This run uses the IHP SG13G2 PDK with a modified .lib file. The gates' delay, capacitance and power values were changed, so the results differ from those of the original IHP SG13G2. The other PDK files (.lef, .gds, wire RC) are unchanged.

## src/rtl/cpu_types_pkg.sv

```systemverilog
// cpu_types_pkg: shared bus types plus coherence controller state and request classes.
package cpu_types_pkg;
    typedef logic [31:0] word_t;
    typedef enum logic [1:0] {FREE, BUSY, ACCESS, ERROR} ramstate_t;
    typedef enum logic [3:0] {IDLE, IFETCH, WB0, WB1, SNOOP, C2C0, C2C1, RAM0, RAM1} cc_state_t;
    typedef enum logic [1:0] {CLS_NONE, CLS_WB, CLS_FILL, CLS_IF} req_cls_t;
    localparam int CPUS     = 2;
    localparam int BLKWORDS = 2;
endpackage

```

## src/rtl/cc_arbiter.sv

```systemverilog
// cc_arbiter: picks the highest request class, then one CPU within it.
// CC_ROUND_ROBIN_EN gives ties to the CPU not granted last; otherwise CPU0 wins ties.
module cc_arbiter
    import cpu_types_pkg::*;
(
    input  logic [1:0] wb,
    input  logic [1:0] fill,
    input  logic [1:0] ifetch,
`ifdef CC_ROUND_ROBIN_EN
    input  logic       last,
`endif
    output logic [1:0] gnt,
    output req_cls_t   cls
);
    logic [1:0] v;
    logic       pick;
    always_comb begin
        cls = |wb ? CLS_WB : |fill ? CLS_FILL : |ifetch ? CLS_IF : CLS_NONE;
        v = |wb ? wb : |fill ? fill : ifetch;
`ifdef CC_ROUND_ROBIN_EN
        pick = &v ? ~last : v[1];
`else
        pick = ~v[0];
`endif
        gnt = cls == CLS_NONE ? 2'b00 : (pick ? 2'b10 : 2'b01);
    end
endmodule

```

## src/rtl/coherence_controller.sv

```systemverilog
// coherence_controller: two-cache MSI bus controller arbitrating one RAM port.
// Optional CC_ROUND_ROBIN_EN: round-robin tie breaking inside a request class.
module coherence_controller
    import cpu_types_pkg::*;
(
    input  logic              CLK,
    input  logic              nRST,
    input  logic [1:0]        iREN,
    input  logic [1:0]        dREN,
    input  logic [1:0]        dWEN,
    input  word_t [1:0]       iaddr,
    input  word_t [1:0]       daddr,
    input  word_t [1:0]       dstore,
    input  logic [1:0]        ccwrite,
    input  logic [1:0]        cctrans,
    input  word_t             ramload,
    input  ramstate_t         ramstate,
    output logic [1:0]        iwait,
    output logic [1:0]        dwait,
    output word_t [1:0]       iload,
    output word_t [1:0]       dload,
    output logic [1:0]        ccwait,
    output logic [1:0]        ccinv,
    output word_t [1:0]       ccsnoopaddr,
    output logic              ramREN,
    output logic              ramWEN,
    output word_t             ramaddr,
    output word_t             ramstore
);
    cc_state_t  state, nstate;
    req_cls_t   cls;
    logic [1:0] gnt;
    logic       g, p, acc;
`ifdef CC_ROUND_ROBIN_EN
    logic       last;
`endif

    assign p   = ~g;
    assign acc = ramstate == ACCESS;

    cc_arbiter u_arb (
        .wb     (dWEN & ~dREN & cctrans),
        .fill   (dREN & cctrans),
        .ifetch (iREN),
`ifdef CC_ROUND_ROBIN_EN
        .last   (last),
`endif
        .gnt    (gnt),
        .cls    (cls)
    );

    always_ff @(posedge CLK or negedge nRST) begin
        if (!nRST) begin
            state <= IDLE;
            g     <= 1'b0;
`ifdef CC_ROUND_ROBIN_EN
            last  <= 1'b1;
`endif
        end else begin
            state <= nstate;
            if (state == IDLE && cls != CLS_NONE) begin
                g    <= gnt[1];
`ifdef CC_ROUND_ROBIN_EN
                last <= gnt[1];
`endif
            end
        end
    end

    always_comb begin
        nstate      = state;
        iwait       = 2'b11;
        dwait       = 2'b11;
        iload       = '0;
        dload       = '0;
        ccwait      = 2'b00;
        ccinv       = 2'b00;
        ccsnoopaddr = '0;
        ramREN      = 1'b0;
        ramWEN      = 1'b0;
        ramaddr     = '0;
        ramstore    = '0;
        // the snooped peer stays blocked from the snoop until the fill finishes
        if (state inside {SNOOP, C2C0, C2C1, RAM0, RAM1}) begin
            ccwait[p]      = 1'b1;
            ccsnoopaddr[p] = daddr[g];
            ccinv[p]       = ccwrite[g];
        end
        case (state)
            IDLE: nstate = cls == CLS_WB ? WB0 : cls == CLS_FILL ? SNOOP : cls == CLS_IF ? IFETCH : IDLE;
            IFETCH: begin
                ramREN  = 1'b1;
                ramaddr = iaddr[g];
                if (acc) begin
                    iwait[g] = 1'b0;
                    iload[g] = ramload;
                    nstate   = IDLE;
                end
            end
            WB0, WB1: begin
                ramWEN   = 1'b1;
                ramaddr  = daddr[g];
                ramstore = dstore[g];
                if (acc) begin
                    dwait[g] = 1'b0;
                    nstate   = state == WB0 && dWEN[g] ? WB1 : IDLE;
                end
            end
            SNOOP: nstate = ccwrite[p] && dWEN[p] ? C2C0 : RAM0;
            C2C0, C2C1: begin
                ramWEN   = 1'b1;
                ramaddr  = daddr[p];
                ramstore = dstore[p];
                dload[g] = dstore[p];
                if (acc) begin
                    dwait    = 2'b00;
                    nstate   = state == C2C0 && dREN[g] && dWEN[p] ? C2C1 : IDLE;
                end
            end
            RAM0, RAM1: begin
                ramREN  = 1'b1;
                ramaddr = daddr[g];
                if (acc) begin
                    dwait[g] = 1'b0;
                    dload[g] = ramload;
                    nstate   = state == RAM0 && dREN[g] ? RAM1 : IDLE;
                end
            end
            default: nstate = IDLE;
        endcase
    end
endmodule

```

## config.mk

```make
export PLATFORM = ihp-sg13g2
export DESIGN_NAME = coherence_controller
export DESIGN_NICKNAME = d
export VERILOG_FILES = /design/src/rtl/cpu_types_pkg.sv /design/src/rtl/cc_arbiter.sv /design/src/rtl/coherence_controller.sv
export SDC_FILE = /design/constraint.sdc
export NUM_CORES = 1
export LEC_CHECK = 0
export BUFFER_PORTS_ARGS = -buffer_cell sg13g2_buf_2
export CAP_MARGIN = 5
export CORE_AREA = 25 25 166 169
export CTS_BUF_LIST = sg13g2_buf_4
export DETAILED_ROUTE_END_ITERATION = 16
export DIE_AREA = 0 0 191 194
export GPL_TIMING_DRIVEN = 1
export LIB_FILES = /design/modified/sg13g2_stdcell_typ_1p20V_25C.lib
export PLACE_DENSITY = 0.95
export SYNTH_ARGS = -nofsm -noshare
export SYNTH_HDL_FRONTEND = slang
export SYNTH_SLANG_ARGS = --single-unit
```

## constraint.sdc

```tcl
create_clock -name CLK -period 2.8 [get_ports CLK]
set_clock_uncertainty 0.15 [all_clocks]
set_input_delay 0.56 -clock CLK [delete_from_list [all_inputs] [get_ports CLK]]
set_output_delay 0.56 -clock CLK [all_outputs]
set_load 0.05 [all_outputs]
```

## ihp-sg13g2_excerpts/config.mk

```make
# Excerpt of ihp-sg13g2/config.mk
# A value set with ?= is a default, which the design's own settings replace.
export DONT_USE_CELLS += \
sg13g2_lgcp_1 \
sg13g2_sighold \
sg13g2_slgcp_1 \
sg13g2_dfrbp_2
export CORE_MARGIN ?= 17.5
export PLACE_DENSITY ?= 0.65
export MIN_ROUTING_LAYER    ?= Metal2
export MAX_ROUTING_LAYER    ?= Metal5
```

## ihp-sg13g2_excerpts/tech.lef

```lef
# Excerpt of ihp-sg13g2/lef/sg13g2_tech.lef
LAYER Metal2
  TYPE ROUTING ;
  DIRECTION VERTICAL ;
  PITCH 0.48 ;
  WIDTH 0.20 ;
END Metal2
LAYER Metal3
  TYPE ROUTING ;
  DIRECTION HORIZONTAL ;
  PITCH 0.42 ;
  WIDTH 0.20 ;
END Metal3
LAYER Metal4
  TYPE ROUTING ;
  DIRECTION VERTICAL ;
  PITCH 0.48 ;
  WIDTH 0.20 ;
END Metal4
LAYER Metal5
  TYPE ROUTING ;
  DIRECTION HORIZONTAL ;
  PITCH 0.42 ;
  WIDTH 0.20 ;
END Metal5
# Excerpt of ihp-sg13g2/lef/sg13g2_stdcell.lef
SITE CoreSite
  CLASS CORE ;
  SIZE 0.48 BY 3.78 ;
END CoreSite
```

## ihp-sg13g2_excerpts/setRC.tcl

```tcl
# Excerpt of ihp-sg13g2/setRC.tcl
# kohm/um and pF/um, for estimates until the routed wires are extracted.
set_layer_rc -layer Metal2 -resistance 2.53519E-03 -capacitance 1.69121E-04
set_layer_rc -layer Metal3 -resistance 1.54329E-03 -capacitance 1.82832E-04
set_layer_rc -layer Metal4 -resistance 6.31424E-04 -capacitance 1.66454E-04
set_layer_rc -layer Metal5 -resistance 6.84051E-04 -capacitance 8.57431E-05
set_wire_rc -signal -resistance 2.07259E-03 -capacitance 1.73072E-04
set_wire_rc -clock -resistance 2.48603E-03 -capacitance 1.44812E-04
```

## ihp-sg13g2_excerpts/modified/cells.lib

```liberty
/* Modified .lib (not the original IHP SG13G2 values) */
/* An excerpt, not the whole library; the values are the modified ones that the flow read. It holds,
   for a selection of cell families, the type with the most total area after synthesis of run 1. It
   also covers part of the worst setup path after synthesis of run 1. Delay tables are given for
   some arcs of that path, cut to the rows and columns near its slews and loads. Where several
   tables fit an arc's edges, the slowest sets its delay; tables that set no delay on this path are
   left out. Further tables are examples, with their first few index points only. Other cells,
   attributes and tables are omitted. */
/* /design/modified/sg13g2_stdcell_typ_1p20V_25C.lib (modified) */
library (sg13g2_stdcell_typ_1p20V_25C) {
  delay_model : table_lookup;
  capacitive_load_unit (1,pf);
  leakage_power_unit : "1pW";
  time_unit : "1ns";
  voltage_unit : "1V";
  nom_voltage : 1.2;
  power_lut_template (POWER_7x7ds1) {
    variable_1 : input_transition_time;
    variable_2 : total_output_net_capacitance;
  }
  lu_table_template (TIMING_DELAY_7x7ds1) {
    variable_1 : input_net_transition;
    variable_2 : total_output_net_capacitance;
  }
  cell (sg13g2_a221oi_1) {
    area : 14.5152;
    pin (Y) {
      direction : "output";
      function : "!((A1*A2)+(B1*B2)+C1)";
      max_capacitance : 0.3;
      timing () {
        related_pin : "A2";
        timing_sense : negative_unate;
        timing_type : combinational;
        when : "(A1 * !B1 * !B2 * !C1)";
        cell_fall (TIMING_DELAY_7x7ds1) {
          index_1 ("0.0186, 0.0966, 0.174");
          index_2 ("0.001, 0.0234, 0.039");
          values ( \
            "0.0734195, 0.206569, 0.293723", \
            "0.117563, 0.256239, 0.343725", \
            "0.149058, 0.30068, 0.39073" \
          );
        }
      }
    }
    pin (A1) {
      direction : "input";
      capacitance : 0.00237324;
    }
    pin (A2) {
      direction : "input";
      capacitance : 0.00240198;
    }
    pin (B1) {
      direction : "input";
      capacitance : 0.00233962;
    }
    pin (B2) {
      direction : "input";
      capacitance : 0.00241647;
    }
    pin (C1) {
      direction : "input";
      capacitance : 0.00228472;
    }
  }
  cell (sg13g2_a22oi_1) {
    area : 10.8486;
    cell_leakage_power : 212.463;
    pin (Y) {
      direction : "output";
      function : "!((A1*A2)+(B1*B2))";
      max_capacitance : 0.3;
      internal_power () {
        related_pin : "B2";
        rise_power (POWER_7x7ds1) {
          index_1 ("0.0186, 0.0966");
          index_2 ("0.001, 0.0234");
          values ( \
            "0.00276063, 0.00302131", \
            "0.00247813, 0.00278008" \
          );
        }
      }
    }
    pin (A1) {
      direction : "input";
      capacitance : 0.00248289;
    }
    pin (A2) {
      direction : "input";
      capacitance : 0.00247655;
    }
    pin (B1) {
      direction : "input";
      capacitance : 0.0024303;
    }
    pin (B2) {
      direction : "input";
      capacitance : 0.00241231;
    }
  }
  cell (sg13g2_and2_1) {
    area : 9.072;
    cell_leakage_power : 163.756;
    pin (X) {
      direction : "output";
      function : "(A*B)";
      max_capacitance : 0.3;
      timing () {
        related_pin : "A";
        timing_sense : positive_unate;
        timing_type : combinational;
        cell_rise (TIMING_DELAY_7x7ds1) {
          index_1 ("0.0186, 0.0966, 0.174");
          index_2 ("0.001, 0.0234, 0.039");
          values ( \
            "0.126628, 0.258007, 0.341479", \
            "0.188111, 0.321348, 0.404676", \
            "0.228457, 0.363272, 0.447032" \
          );
        }
      }
      internal_power () {
        related_pin : "B";
        rise_power (POWER_7x7ds1) {
          index_1 ("0.0186, 0.0966, 0.174");
          index_2 ("0.001, 0.0234");
          values ( \
            "0.0103302, 0.0108622", \
            "0.0100043, 0.0104805", \
            "0.00994488, 0.0103419" \
          );
        }
      }
    }
    pin (A) {
      direction : "input";
      capacitance : 0.00195777;
    }
    pin (B) {
      direction : "input";
      capacitance : 0.00195281;
    }
  }
  cell (sg13g2_buf_8) {
    area : 23.5872;
    cell_leakage_power : 616.494;
    pin (X) {
      direction : "output";
      function : "A";
      max_capacitance : 2.4;
      timing () {
        related_pin : "A";
        timing_sense : positive_unate;
        timing_type : combinational;
        cell_rise (TIMING_DELAY_7x7ds1) {
          index_1 ("0.0186, 0.0966");
          index_2 ("0.001, 0.1872");
          values ( \
            "0.111182, 0.256135", \
            "0.18642, 0.333713" \
          );
        }
      }
      internal_power () {
        related_pin : "A";
        rise_power (POWER_7x7ds1) {
          index_1 ("0.0186, 0.0966");
          index_2 ("0.001, 0.1872, 0.312");
          values ( \
            "0.0557281, 0.0621016, 0.062424", \
            "0.0546303, 0.0590405, 0.0605655" \
          );
        }
      }
    }
    pin (A) {
      direction : "input";
      capacitance : 0.00736657;
    }
  }
  cell (sg13g2_dfrbpq_1) {
    area : 48.9888;
    cell_leakage_power : 724.933;
    pin (Q) {
      direction : "output";
      function : "IQ";
      max_capacitance : 0.3;
      timing () {
        related_pin : "CLK";
        timing_sense : non_unate;
        timing_type : rising_edge;
        cell_rise (TIMING_DELAY_7x7ds1) {
          index_1 ("0.0186, 0.0966");
          index_2 ("0.001, 0.0234");
          values ( \
            "0.279798, 0.396585", \
            "0.347051, 0.464867" \
          );
        }
      }
    }
    pin (CLK) {
      direction : "input";
      capacitance : 0.00227114;
    }
    pin (D) {
      direction : "input";
      capacitance : 0.00116409;
    }
    pin (RESET_B) {
      direction : "input";
      capacitance : 0.00417106;
    }
    ff (IQ,IQN) {
      clear : "RESET_B'";
      clocked_on : "CLK";
      next_state : "D";
    }
  }
  cell (sg13g2_inv_1) {
    area : 5.4432;
    cell_leakage_power : 90.7246;
    pin (Y) {
      direction : "output";
      function : "!(A)";
      max_capacitance : 0.3;
      timing () {
        related_pin : "A";
        timing_sense : negative_unate;
        timing_type : combinational;
        cell_rise (TIMING_DELAY_7x7ds1) {
          index_1 ("0.0186, 0.0966, 0.174");
          index_2 ("0.001, 0.0234");
          values ( \
            "0.0222099, 0.0916887", \
            "0.0430201, 0.137569", \
            "0.053416, 0.173912" \
          );
        }
      }
    }
    pin (A) {
      direction : "input";
      capacitance : 0.00243733;
    }
  }
  cell (sg13g2_mux2_1) {
    area : 18.144;
    cell_leakage_power : 320.241;
    pin (X) {
      direction : "output";
      function : "(!S*A0)+(S*A1)";
      max_capacitance : 0.3;
      timing () {
        related_pin : "A0";
        timing_sense : positive_unate;
        timing_type : combinational;
        cell_rise (TIMING_DELAY_7x7ds1) {
          index_1 ("0.0186, 0.0966, 0.174");
          index_2 ("0.001, 0.0234");
          values ( \
            "0.150859, 0.28571", \
            "0.218673, 0.354159", \
            "0.26482, 0.402011" \
          );
        }
      }
    }
    pin (A0) {
      direction : "input";
      capacitance : 0.00211322;
    }
    pin (A1) {
      direction : "input";
      capacitance : 0.0021923;
    }
    pin (S) {
      direction : "input";
      capacitance : 0.00383824;
    }
  }
  cell (sg13g2_nand2_1) {
    area : 7.2576;
    cell_leakage_power : 92.62;
    pin (Y) {
      direction : "output";
      function : "!(A*B)";
      max_capacitance : 0.3;
      timing () {
        related_pin : "A";
        timing_sense : negative_unate;
        timing_type : combinational;
        cell_rise (TIMING_DELAY_7x7ds1) {
          index_1 ("0.0186, 0.0966, 0.174");
          index_2 ("0.001, 0.0234, 0.039");
          values ( \
            "0.0283975, 0.108575, 0.16262", \
            "0.054632, 0.161891, 0.217864", \
            "0.0677241, 0.204135, 0.266792" \
          );
        }
      }
    }
    pin (A) {
      direction : "input";
      capacitance : 0.00288593;
    }
    pin (B) {
      direction : "input";
      capacitance : 0.00297812;
    }
  }
  cell (sg13g2_nor2b_2) {
    area : 12.7008;
    pin (Y) {
      direction : "output";
      function : "!(A+!B_N)";
      max_capacitance : 0.6;
      timing () {
        related_pin : "B_N";
        timing_sense : positive_unate;
        timing_type : combinational;
        cell_rise (TIMING_DELAY_7x7ds1) {
          index_1 ("0.0966, 0.174");
          index_2 ("0.001, 0.0468, 0.078");
          values ( \
            "0.152725, 0.330286, 0.448295", \
            "0.185797, 0.364397, 0.48236" \
          );
        }
      }
    }
    pin (A) {
      direction : "input";
      capacitance : 0.00504777;
    }
    pin (B_N) {
      direction : "input";
      capacitance : 0.00238562;
    }
  }
  cell (sg13g2_nor4_2) {
    area : 21.7728;
    cell_leakage_power : 307.284;
    pin (Y) {
      direction : "output";
      function : "!(A+B+C+D)";
      max_capacitance : 0.6;
    }
    pin (A) {
      direction : "input";
      capacitance : 0.0051254;
    }
    pin (B) {
      direction : "input";
      capacitance : 0.00508827;
    }
    pin (C) {
      direction : "input";
      capacitance : 0.00504813;
    }
    pin (D) {
      direction : "input";
      capacitance : 0.00492523;
    }
  }
  cell (sg13g2_o21ai_1) {
    area : 9.072;
    cell_leakage_power : 107.644;
    pin (Y) {
      direction : "output";
      function : "!((A1+A2)*B1)";
      max_capacitance : 0.3;
      timing () {
        related_pin : "A1";
        timing_sense : negative_unate;
        timing_type : combinational;
        cell_rise (TIMING_DELAY_7x7ds1) {
          index_1 ("0.0186, 0.0966");
          index_2 ("0.039, 0.0648");
          values ( \
            "0.466687, 0.716305", \
            "0.512778, 0.762748" \
          );
        }
      }
    }
    pin (A1) {
      direction : "input";
      capacitance : 0.00249495;
    }
    pin (A2) {
      direction : "input";
      capacitance : 0.00247204;
    }
    pin (B1) {
      direction : "input";
      capacitance : 0.00237513;
    }
  }
  cell (sg13g2_or2_1) {
    area : 9.072;
    cell_leakage_power : 97.6607;
    pin (X) {
      direction : "output";
      function : "(A+B)";
      max_capacitance : 0.3;
      timing () {
        related_pin : "A";
        timing_sense : positive_unate;
        timing_type : combinational;
        cell_rise (TIMING_DELAY_7x7ds1) {
          index_1 ("0.0186, 0.0966, 0.174");
          index_2 ("0.001, 0.0234");
          values ( \
            "0.0772224, 0.167607", \
            "0.128137, 0.219238", \
            "0.160971, 0.253264" \
          );
        }
      }
    }
    pin (A) {
      direction : "input";
      capacitance : 0.00187625;
    }
    pin (B) {
      direction : "input";
      capacitance : 0.00174581;
    }
  }
  cell (sg13g2_xor2_1) {
    area : 14.5152;
    cell_leakage_power : 194.058;
    pin (X) {
      direction : "output";
      function : "(A^B)";
      max_capacitance : 0.3;
      timing () {
        related_pin : "B";
        timing_sense : positive_unate;
        timing_type : combinational;
        when : "!A";
        cell_rise (TIMING_DELAY_7x7ds1) {
          index_1 ("0.0186, 0.0966");
          index_2 ("0.001, 0.0234");
          values ( \
            "0.11154, 0.302987", \
            "0.158202, 0.352886" \
          );
        }
      }
    }
    pin (A) {
      direction : "input";
      capacitance : 0.00551546;
    }
    pin (B) {
      direction : "input";
      capacitance : 0.00493019;
    }
  }
}
```

The following results are with the modified .lib, not the original.
# Cells and area after synthesis of run 1, for the excerpt's cell types
[synth_cell_usage]
columns = ["lib_cell", "count", "area_um2"]
rows = [
  ["a22oi_1", 141, 1529.7],
  ["and2_1", 132, 1197.5],
  ["buf_8", 39, 919.9],
  ["a221oi_1", 57, 827.4],
  ["inv_1", 74, 402.8],
  ["o21ai_1", 38, 344.7],
  ["dfrbpq_1", 5, 244.9],
  ["mux2_1", 13, 235.9],
  ["nand2_1", 19, 137.9],
  ["nor4_2", 3, 65.3],
  ["xor2_1", 2, 29.0],
  ["nor2b_2", 2, 25.4],
  ["or2_1", 2, 18.1],
  ["types not in the excerpt (22)", 168, 1997.7],
  ["total", 695, 7976.2],
]

# Worst setup path after synthesis of run 1, arc by arc
# No wires, ideal clock.
[synth_path_start]
kind = "register -> output"
launch_clock_arrival_ns = 0.0000
[synth_path_arcs]
columns = ["lib_cell", "pins", "edges", "input_transition_ns", "output_load_pF", "cell_delay_ns", "out_arrival_ns"]
rows = [
  ["dfrbpq_1", "CLK -> Q", "rise -> rise", 0.0000, 0.0149, 0.3361, 0.3361],
  ["buf_16", "A -> X", "rise -> rise", 0.1263, 0.0342, 0.2183, 0.5545],
  ["xor2_1", "B -> X", "rise -> rise", 0.0548, 0.0055, 0.1722, 0.7266],
  ["nor2b_2", "B_N -> Y", "rise -> rise", 0.1128, 0.0075, 0.1848, 0.9115],
  ["buf_8", "A -> X", "rise -> rise", 0.0753, 0.0234, 0.1835, 1.0949],
  ["buf_16", "A -> X", "rise -> rise", 0.0552, 0.0749, 0.1758, 1.2708],
  ["buf_8", "A -> X", "rise -> rise", 0.0675, 0.0244, 0.1767, 1.4475],
  ["a221oi_1", "A2 -> Y", "rise -> fall", 0.0554, 0.0024, 0.1029, 1.5504],
  ["o21ai_1", "A1 -> Y", "fall -> rise", 0.0933, 0.0500, 0.6174, 2.1678],
]
[synth_path_end]
arrival_ns = 2.1678
t_required_ns = 2.0900
slack_ns = -0.0778

The following results are with the modified .lib, not the original.
==> metrics.md, run 1 <==
| Metric | Value |
|---|---|
| Register area share after synthesis | 0.0307 |
| Synthesized flop and latch total | 5 |
| Netlist cell types | 35 |
| CP max FO | 6 |
| Top layer in use | Metal5 |
| Setup crit start | state[1] |
| Final GP Congestion | around 0.67 |
| # rows | 37 |
| RSZ-0062 raised after global routing | true |
| FF-to-FF path depth | 8 |
| HP Class | in2async |
| Diodes inserted | 0 |
| WL Metal3 | between 20000 and 30000 um |
| Hold Fails Final Rpt | 0 |
| CP cell instances | nor2_2 -> nand3_1 -> buf_2 -> buf_8 -> a21oi_2 -> buf_8 -> a22oi_1 -> inv_1 -> buf_8 |
| DIE HEIGHT | a little under 200 um |
| Max clock buf depth | 2 |
| Vias | ~11000 |
| FF-to-FF End | state[1] |
| Drt initial violations | about 2400 |
| Grt ovf | 0 |
| Gr usage total | 0.228 |
| Starting Density | 0.407 |
| Slowest CP cell | dfrbpq_2 |
| Synthesized area | between 7000 and 8000 um^2 |
| Tmin final | 3.84 ns |
| Final instance area | roughly 19000 um^2 |
| Most frequent cells in the layout | 317 x buf_8, 283 x buf_2, 141 x a22oi_1 |
| Leak pwr | around 450 nW |
| Largest net degree at the start of global routing | 9 |
| DR pass1 iterations | 8 |
| Max-Cap Viols | 0 |
| Layout area overhead | 141% |
| Area of the core | 19600 um^2 |
| Clock root buffer | buf_4 |
| Clock slew at reported path FFs | approximately 0.08 ns |
| Slew margin rel. | 0.817 |
| R2r startpoint | g |
| # DRC | 0 |
| Crit Path Class | reg2out |
| Commonest non-fill, non-tap cell in the layout | buf_8 |
| Status | finished, violations left |
| Startpoint types | flip-flop |
| Largest area contributor in the netlist | a22oi_1 |
| R2R Setup Slk | -0.12 ns |
| Total CTS buffers | 3 |
| Metal2 WL | around 31000 um |
| H-tree Lvls | 1 |
| Fmax achieved | approximately 260 MHz |
| CP peak stage delay | 0.43 ns |
| Yosys Warn Count | 1 |
| Num tapcells | 0 |
| Slew Limit Fails | 0 |
| I/O Buffers | approximately 500 |
| Power per cell area | between 500 and 600 nW/um^2 |
| Detailed Route WL | approximately 80000 um |
| First-pass GRT wire length | 89300 um |
| Final net count | between 1500 and 2000 |
| Crit-path most repeated cell | buf_8 |
| CTS tree | built |
| Cells after Synth | between 600 and 700 |
| Vias in the first global route | about 9400 |
| # hold bufs at CTS | 0 |
| Post-DP HPWL | just over 40000 um |
| Mean Syn Cell Area | between 10 and 15 um^2 |
| Vias per cell | 8.56 |
| WP data arrival | approximately 3.1 ns |
| Final worst-path cycle share | 1.37 |
| Full die area | ~37000 um^2 |
| Routed wl Metal4 | 19700 um |
| Final ANT Viol Nets | 0 |
| Num Clock Sinks | 5 |
| Fillcell total | between 100 and 150 |
| Worst-margin pin slew | between 0.4 and 0.5 ns |
| VDD IR max | about 14 mV |
| Chip Width | roughly 190 um |
| Synth top area share | 0.192 |
| Top Ports | roughly 500 |
| Failing checks | setup timing |
| Initial antenna violation count | 0 |
| Max-fanout violation count | 0 |
| Fraction of layout cells with a size suffix above 1 | 0.557 |
| Worst-Skew Late Latency | between 0.3 and 0.4 ns |
| CP required | roughly 2.1 ns |
| Endpoint class of the critical path | output port |
| Synth area leaders | a22oi_1 19%, and2_1 15%, buf_8 12% |
| Final worst setup slack | -1.04 ns |
| Final setup viols | between 200 and 300 |
| Placed cell area | around 12000 um^2 |
| Synth Net Count | a little over 900 |
| DR WL/cell | ~60 um |
| Tot Pwr | between 0.01 and 0.015 W |
| Final TNS setup | -171.23 ns |
==> worst max-delay path by stage <==
stage                        to  cells past startpoint
finish                dload[49]                      9
global route          dload[49]                      9
CTS                 ramaddr[11]                      8
detailed placement    iload[27]                      7
global placement      iload[23]                      7
floorplan           ramaddr[26]                      8
==> metrics by stage <==
step	util	hold slack (ns)	setup WS (ns)	instances
3_5_place_dp	0.623	0.579	-0.446	1284
5_1_grt	0.980	0.484	-1.08	1339
4_1_cts	0.901	0.490	-0.587	1323
6_report	0.980	0.512	-1.04	1339
3_3_place_gp	0.623	0.583	-0.352	1284
2_1_floorplan	-	0.523	-0.0291	695
==> Yosys cell counts <==
cell,number
nor3_2,1
dfrbpq_1,5
nand2b_2,3
a221oi_1,57
buf_2,13
nand3_1,2
a21o_1,21
buf_1,19
mux2_1,13
a21oi_2,2
a21oi_1,62
nor2b_1,3
nand2_2,2
and3_1,1
nor4_2,3
buf_16,9
nand2_1,19
and2_1,132
nand2b_1,4
mux2_2,1
xor2_1,2
buf_8,39
inv_1,74
nand3b_1,2
o21ai_1,38
buf_4,8
a22oi_1,141
nor2_2,2
nor2_1,5
nor2b_2,2
nand4_1,1
nor3_1,4
and2_2,2
or2_1,2
nor4_1,1
==> registers in the layout, summed over array words and instances (netlist names) <==
signal	flops
g	1
state	4
==> layout make-up <==
class | instances | area [um^2] | share of cell area
clock buffer | 3 | 43.5 | 0.00227
clock inverter | 1 | 5.44 | 0.000283
inverter | 74 | 448 | 0.0233
multi-input combinational | 528 | 5850 | 0.305
sequential | 5 | 252 | 0.0131
timing repair buffer | 728 | 12600 | 0.656
==> routing by layer <==
layer | global-route usage | up-vias
Metal1 | - | 3846
Metal4 | 0.116 | 341
Metal2 | 0.551 | 5298
Metal5 | 0.00171 | -
Metal3 | 0.290 | 1973
==> power by group <==
part           switching (W)  internal, W  total [W]
Sequential         0.0000361     0.000127   0.000163
Combinational        0.00510      0.00613     0.0112
Clock              0.0000274    0.0000601  0.0000874
==> cells by family after synthesis <==
kind of cell,Yosys count,synth area share
AOI/OAI and AO/OA,321,0.446
and+or+nand+nor,191,0.224
buffers and inverters,162,0.264
muxes,14,0.0321
DFF,5,0.0307
xor gates and xnor gates,2,0.00364
==> critical path: cells and delay by family, from the launching register on <==
family                 cells  cell delay, ns
buffers and inverters      5            1.39
AO/OA/AOI/OAI              2            0.61
flip-flops                 1            0.43
AND/OR/NAND/NOR            2            0.34
==> repair_timing <==
item,CTS,global route
setup buffers,36,28
endpoints found under the setup margin,266,268
pin swaps,130,38
resized for setup,660,200
Note: power is estimated with default switching activity, not from simulation.
==> inputs of run 2 (changes only) <==
BUFFER_PORTS_ARGS = default   (was -buffer_cell sg13g2_buf_2)
CORE_AREA = 25 25 146 149   (was 25 25 166 169)
DIE_AREA = 0 0 171 174   (was 0 0 191 194)
DONT_BUFFER_PORTS = 1   (was default)
PLACE_DENSITY = 0.8   (was 0.95)
RECOVER_POWER = 50   (was default)
SYNTH_HIERARCHICAL = 1   (was default)
The following results are with the modified .lib, not the original.
==> metrics.md, run 2 <==
| Metric | Value |
|---|---|
| # hold bufs at CTS | 0 (unchanged) |
| Yosys Warn Count | 4 (+3) |
| Clock root buffer | buf_4 |
| Synth Net Count | 983 (+5.4%) |
| Status | stopped before the end |
| Synthesized area | 7790 um^2 (-2.4%) |
| Worst endpoint type | output port |
| Cells after Synth | 745 (+7.2%) |
| Stopped at | 5_1_grt |
| # rows | 32 (-14%) |
| Post-DP HPWL | 36700 um (-11%) |
| DIE HEIGHT | 174 um (-10%) |
| Chip Width | 171 um (-10%) |
| Top Ports | 504 (unchanged) |
| Final GP Congestion | 0.769 (+15%) |
| Num Clock Sinks | 5 (unchanged) |
| Worst setup endpoint GRT | dload[49] |
| Starting Density | 0.534 (+0.127) |
| I/O Buffers | 0 (-100%) |
| Total CTS buffers | 3 (unchanged) |
| Largest net degree at the start of global routing | 9 |
| Mean Syn Cell Area | 10.5 um^2 (-9.0%) |
| Max clock buf depth | 2 (unchanged) |
| H-tree Lvls | 1 (unchanged) |
| Placed cell area | 9270 um^2 (-24%) |
| Tool Error | [ERROR DPL-0038] Utilization greater than 100%, impossible to legalize |
## run 2: metrics by stage
stage	util	setup slack [ns]	hold WS (ns)	TNS, ns	std cells
after floorplan	-	-0.0776	0.489	-1.44	745
after global placement	0.636	-0.382	0.590	-32.06	992
after detailed placement	0.636	-0.424	0.589	-45.59	992
after CTS	0.898	-0.508	0.232	-88.45	1022
## run 2: repair_timing
| action | in CTS |
|---|---|
| gates resized for setup | 528 |
| pin swaps | 110 |
| setup endpoints to repair | 267 |
| setup buffers | 26 |
==> inputs of run 3 (changes only) <==
CORE_AREA = 25 25 166 169   (was 25 25 146 149)
CTS_BUF_LIST = default   (was sg13g2_buf_4)
DIE_AREA = 0 0 191 194   (was 0 0 171 174)
PLACE_DENSITY = default   (was 0.8)
PLACE_DENSITY_LB_ADDON = 0.15   (was default)
The following results are with the modified .lib, not the original.
==> metrics.md, run 3 <==
| Metric | Value |
|---|---|
| Starting Density | 0.397 (-0.137) |
| Slew margin rel. | 0.658 |
| Diodes inserted | 0 |
| Tmin final | around 3.5 ns |
| # rows | 37 (+16%) |
| CP Depth | 8 |
| FF-to-FF path depth | 15 |
| Endpoint class of the critical path | output port |
| R2r startpoint | state[2] |
| Commonest non-fill, non-tap cell in the layout | buf_8 |
| Fmax achieved | roughly 290 MHz |
| Largest net degree at the start of global routing | 9 |
| HP Class | in2async |
| Leak pwr | ~560 nW |
| Fraction of layout cells with a size suffix above 1 | 0.516 |
| Fillcell total | roughly 700 |
| Setup crit start | state[0] |
| Final worst-path cycle share | 1.25 |
| Layout area overhead | 88.1% |
| Detailed Route WL | between 50000 and 60000 um |
| WP data arrival | 2.78 ns |
| # DRC | 0 |
| FF-to-FF End | g |
| Vias in the first global route | around 7100 |
| CTS tree | built |
| Pre-CTS worst setup slack | -0.629 ns (-0.205 ns) |
| Vias | 8058 |
| Startpoint types | flip-flop |
| Metal2 WL | between 20000 and 25000 um |
| R2R Setup Slk | -0.31 ns |
| Final instance area | 14700 um^2 |
| Slew Limit Fails | 0 |
| Final net count | between 1000 and 1500 |
| Final worst setup slack | -0.693 ns |
| Max-fanout violation count | 0 |
| VDD IR max | around 8.4 mV |
| Worst-margin pin slew | around 0.86 ns |
| Area of the core | 19600 um^2 |
| Total CTS buffers | 3 (unchanged) |
| RSZ-0062 raised after global routing | true |
| Sw frac | 0.437 |
| Largest register FFs | 4 |
| Num Clock Sinks | 5 (unchanged) |
| CP required | between 2 and 2.5 ns |
| DIE HEIGHT | 194 um (+11%) |
| Initial antenna violation count | 0 |
| Clock slew at reported path FFs | around 0.040 ns |
| Synth Net Count | 983 (unchanged) |
| Crit Path Class | reg2out |
| Final setup viols | around 260 |
| Chip Width | 191 um (+12%) |
| # hold bufs at CTS | 0 (unchanged) |
| Slowest CP cell | and2_2 |
| Placed cell area | 9060 um^2 (-2.2%) |
| DR pass1 iterations | 5 |
| Post-DP HPWL | 35500 um (-3.1%) |
| Routed wl Metal4 | between 7000 and 8000 um |
| WL Metal3 | about 21000 um |
| Synthesized area | 7790 um^2 (unchanged) |
| Status | finished, violations left |
| Family with the most delay on the worst path | simple AND/OR/NAND/NOR gates |
| Vias per cell | ~7.9 |
| Hold Fails Final Rpt | 0 |
| Reg area | roughly 250 um^2 |
| Max clock buf depth | 2 (unchanged) |
| CP cell instances | buf_8 -> xor2_1 -> and2_2 -> and2_2 -> buf_8 -> nand2_2 -> o21ai_1 -> buf_8 |
| Crit path buf inv count | 3 |
| Grt ovf | 0 |
| First-pass GRT wire length | around 66000 um |
| Gr usage total | 0.165 |
| Power per cell area | 604 nW/um^2 |
| CP max FO | 7 |
| Largest reg by FF count | state |
| Max-Cap Viols | 0 |
| Top layer in use | Metal5 |
| Full die area | 37100 um^2 |
| Worst setup path end | dload[36] |
| Final ANT Viol Nets | 0 |
| Sw power | between 0.003 and 0.004 W |
| Drt initial violations | 1100 |
| H-tree Lvls | 1 (unchanged) |
| Cells after Synth | 745 (unchanged) |
| Crit-path most repeated cell | buf_8 |
| Mean Syn Cell Area | 10.5 um^2 (unchanged) |
| Final GP Congestion | 0.694 (-9.8%) |
| Clock root buffer | buf_8 |
| I/O Buffers | 0 (unchanged) |
| Seq pwr share | 0.016 |
| Worst-Skew Late Latency | between 0.2 and 0.3 ns |
| Top flop regs | state (4), g (1) |
| Clock share of power | 0.016 |
| Multi-input logic area | around 6500 um^2 |
| Most frequent cells in the layout | 214 x buf_8, 79 x a22oi_1, 76 x a221oi_1 |
| Yosys Warn Count | 4 (unchanged) |
| Top Ports | 504 (unchanged) |
| DR WL/cell | approximately 52 um |
| Gate power share | 0.968 |
| Num tapcells | 0 |
| CP peak stage delay | 0.50 ns |
| Failing checks | setup timing |
| Internal power | approximately 0.005 W |
==> run 3: metal layers <==
metal	GRT usage	vias up
Metal5	0	-
Metal4	0.0279	64
Metal2	0.417	3859
Metal3	0.241	942
Metal1	-	3193
==> run 3: cell type report <==
type,instances,share of cell area
clock buffer,3,0.00483
clock inverter,1,0.000371
inverter,69,0.0383
multi-input combinational,583,0.440
sequential,5,0.0172
timing repair buffer,353,0.499
==> run 3: worst min path at each step <==
stage               cells past startpoint  endpoint      from
finish                                  0  state[0]      nRST
floorplan                               3  state[3]  state[2]
global route                            0  state[0]      nRST
global placement                        0         g      nRST
CTS                                     0         g      nRST
detailed placement                      0         g      nRST
==> run 3: metrics by stage <==
| stage | util | hold slack [ns] | cells | TNS, ns | total power [W] |
|---|---|---|---|---|---|
| after global placement | 0.462 | 0.589 | 965 | -61.74 | 0.00492 |
| after global routing | 0.748 | 0.313 | 1014 | -129.33 | 0.00909 |
| after CTS | 0.709 | 0.323 | 1007 | -70.52 | 0.00800 |
| after floorplan | - | 0.489 | 745 | -1.44 | 0.00399 |
| final | 0.748 | 0.321 | 1014 | -95.78 | 0.00885 |
| after detailed placement | 0.462 | 0.589 | 965 | -79.89 | 0.00497 |
==> run 3: power groups by stage <==
stage / sequential, W / clock [W] / combinational, W
finish: 0.000139 / 0.000142 / 0.00857
global route: 0.000141 / 0.000147 / 0.00880
CTS: 0.000137 / 0.000141 / 0.00772
detailed placement: 0.000132 / 0 / 0.00484
global placement: 0.000131 / 0 / 0.00479
floorplan: 0.000130 / 0 / 0.00386
==> run 3: repair_timing <==
item                       in CTS  in global routing
pin swaps                     115                 97
setup endpoints to repair     262                266
setup buffers                  38                 16
cloned                          0                  0
resized for setup             680                109
==> inputs of run 4 (changes only) <==
--- a/constraint.sdc
+++ b/constraint.sdc
@@ -4,2 +4,2 @@
 set_output_delay 0.56 -clock CLK [all_outputs]
-set_load 0.05 [all_outputs]
+set_load 0.02 [all_outputs]
The following results are with the modified .lib, not the original.
==> metrics.md, run 4 (synthesis gave the netlist of run 3 again) <==
| Metric | Value |
|---|---|
| Status | finished, violations left |
| Failing checks | setup timing |
| Initial antenna violation count | 0 (unchanged) |
| Slew margin rel. | 0.799 (+0.141) |
| Largest reg by FF count | state |
| Tmin final | 3.14 ns (-0.356 ns) |
| Largest net degree at the start of global routing | 9 (unchanged) |
| CP max FO | 5 (-2) |
| Clock share of power | 0.027 (+0.011) |
| Starting Density | 0.397 (unchanged) |
| HP Class | in2async |
| Endpoint class of the critical path | output port |
| Startpoint types | flip-flop |
| CP peak stage delay | 0.40 ns (-0.10 ns) |
| Area of the core | 19600 um^2 (unchanged) |
| Clock root buffer | buf_8 |
| Largest register FFs | 4 (unchanged) |
| Max clock buf depth | 2 (unchanged) |
| FF-to-FF End | state[1] |
| Grt ovf | 0 (unchanged) |
| Detailed Route WL | 42900 um (-19%) |
| Post-placement cell count | 848 (-12%) |
| Vias per cell | 7.73 (-2.8%) |
| Top Ports | 504 (unchanged) |
| Pre-CTS worst setup slack | -0.341 ns (+0.287 ns) |
| Internal power | 0.00294 W (-41%) |
| R2R Setup Slk | 0.13 ns (+0.44 ns) |
| Power per cell area | 453 nW/um^2 (-25%) |
| I/O Buffers | 0 (unchanged) |
| Diodes inserted | 0 (unchanged) |
| # DRC | 0 (unchanged) |
| Gr usage total | 0.139 (-0.0267) |
| Vias | 6775 (-16%) |
| Post-DP HPWL | 35100 um (-1.1%) |
| Final TNS setup | -31.90 ns (+63.89 ns) |
| Fraction of layout cells with a size suffix above 1 | 0.388 (-0.128) |
| Final Core Density | 0.588 (-0.159) |
| Vias in the first global route | 6221 (-13%) |
| VDD IR max | 5.98 mV (-29%) |
| Layout area overhead | 48.1% |
| Max-Cap Viols | 0 (unchanged) |
| Clock slew at reported path FFs | 0.04 ns (about the same) |
| Final GP Congestion | 0.733 (+5.6%) |
| Family with the most delay on the worst path | buffers and inverters |
| Crit path buf inv count | 5 (+2) |
| Chip Width | 191 um (unchanged) |
| CP cell instances | buf_8 -> buf_1 -> nand3_1 -> nand2_1 -> nand3_1 -> buf_1 -> buf_8 -> buf_8 -> o21ai_1 |
| Final ANT Viol Nets | 0 (unchanged) |
| R2r startpoint | g |
| Max-fanout violation count | 0 (unchanged) |
| DIE HEIGHT | 194 um (unchanged) |
| Num Clock Sinks | 5 (unchanged) |
| Most frequent cells in the layout | 81 x buf_1, 79 x a22oi_1, 76 x a221oi_1 |
| DR pass1 iterations | 5 (unchanged) |
| Leak pwr | 620 nW (+11%) |
| H-tree Lvls | 1 (unchanged) |
| Final worst setup slack | -0.337 ns (+0.356 ns) |
| # hold bufs at CTS | 0 (unchanged) |
| Tot Pwr | 0.00522 W (-41%) |
| Sw frac | 0.437 (+0.000796) |
| Worst-Skew Late Latency | 0.25 ns (about the same) |
| Hold Fails Final Rpt | 0 (unchanged) |
| Drt initial violations | 694 (-37%) |
| Fmax achieved | 319 MHz (+11%) |
| Sw power | 0.00228 W (-41%) |
| Top flop regs | state (4), g (1) |
| Crit-path most repeated cell | buf_8 |
| Crit Path Class | reg2out |
| Final net count | 1116 (-11%) |
| Gate power share | 0.945 (-0.023) |
| Total CTS buffers | 3 (unchanged) |
| First-pass GRT wire length | 56000 um (-16%) |
| Slew Limit Fails | 0 (unchanged) |
| RSZ-0062 raised after global routing | true |
| Final setup viols | 220 (-17%) |
| Num tapcells | 0 (unchanged) |
| CP required | 2.09 ns (about the same) |
| Non-Filler Instances | 877 (-14%) |
| Seq pwr share | 0.028 (+0.012) |
| DR WL/cell | 48.9 um (-5.8%) |
| Commonest non-fill, non-tap cell in the layout | buf_1 |
| # rows | 37 (unchanged) |
| Final worst-path cycle share | 1.12 (-0.127) |
| Slowest CP cell | o21ai_1 |
| Full die area | 37100 um^2 (unchanged) |
| FF-to-FF path depth | 8 (-7) |
| Worst-margin pin slew | 0.503 ns (-0.354 ns) |
| CTS tree | built |
| WP data arrival | 2.43 ns (-0.35 ns) |
[run 4: changes by cell type in the layout (fill, tap and decap cells not counted), sizes merged]
| cell | previous run | this run |
|---|---|---|
| buf | 356 | 219 |
[run 4: worst max path at each step]
stage	to	cells after the start	start
after floorplan	dload[33]	9	state[1]
after global placement	ramaddr[11]	6	state[0]
after detailed placement	ramstore[16]	7	state[0]
after CTS	dload[32]	9	state[0]
after global routing	dload[51]	9	state[0]
final	dload[58]	9	state[0]
[run 4: per-layer routing]
| metal | wire [um] | part of all wire | vias to the layer above | GRT usage |
|---|---|---|---|---|
| Metal2 | 20800 | 0.49 | 3350 | 0.340 |
| Metal1 | - | - | 2908 | - |
| Metal5 | 383 | 0.0089 | - | 0.00370 |
| Metal3 | 18500 | 0.43 | 487 | 0.216 |
| Metal4 | 3140 | 0.073 | 30 | 0.0104 |
[run 4: through the flow]
stage	instance area [um^2]	hold WS, ns
4_1_cts	10500	0.317
5_1_grt	11500	0.311
3_3_place_gp	7930	0.588
2_1_floorplan	7790	0.489
6_report	11500	0.321
3_5_place_dp	7930	0.589
[run 4: final cells by class]
class	instances	area [um^2]
clock buffers	3	70.8
repair buffers	216	4410
inverters	69	414
multi-input cells	583	6380
clock inverters	1	5.44
flip-flops and latches	5	252
fillers	1061	8070
[run 4: power by group through the flow]
| stage | logic, W | registers [W] | clock network, W |
|---|---|---|---|
| floorplan | 0.00267 | 0.000130 | 0 |
| global placement | 0.00308 | 0.000141 | 0 |
| detailed placement | 0.00311 | 0.000142 | 0 |
| CTS | 0.00425 | 0.000143 | 0.000143 |
| global route | 0.00516 | 0.000149 | 0.000146 |
| finish | 0.00493 | 0.000146 | 0.000142 |
[run 4: timing repair]
| action | in CTS | in global routing |
|---|---|---|
| endpoints found under the setup margin | 253 | 255 |
| pin swaps | 83 | 105 |
| resized for setup | 339 | 108 |
| setup buffers | 12 | 17 |
[run 4: worst register-to-register path, delay by kind of cell (launching register included)]
| kind | cells | stage delay (ns) |
|---|---|---|
| buffers and inverters | 3 | 1.15 |
| flip-flops | 1 | 0.43 |
| AND/OR/NAND/NOR | 3 | 0.32 |
| multiplexers | 1 | 0.24 |
| AO/OA/AOI/OAI | 1 | 0.16 |
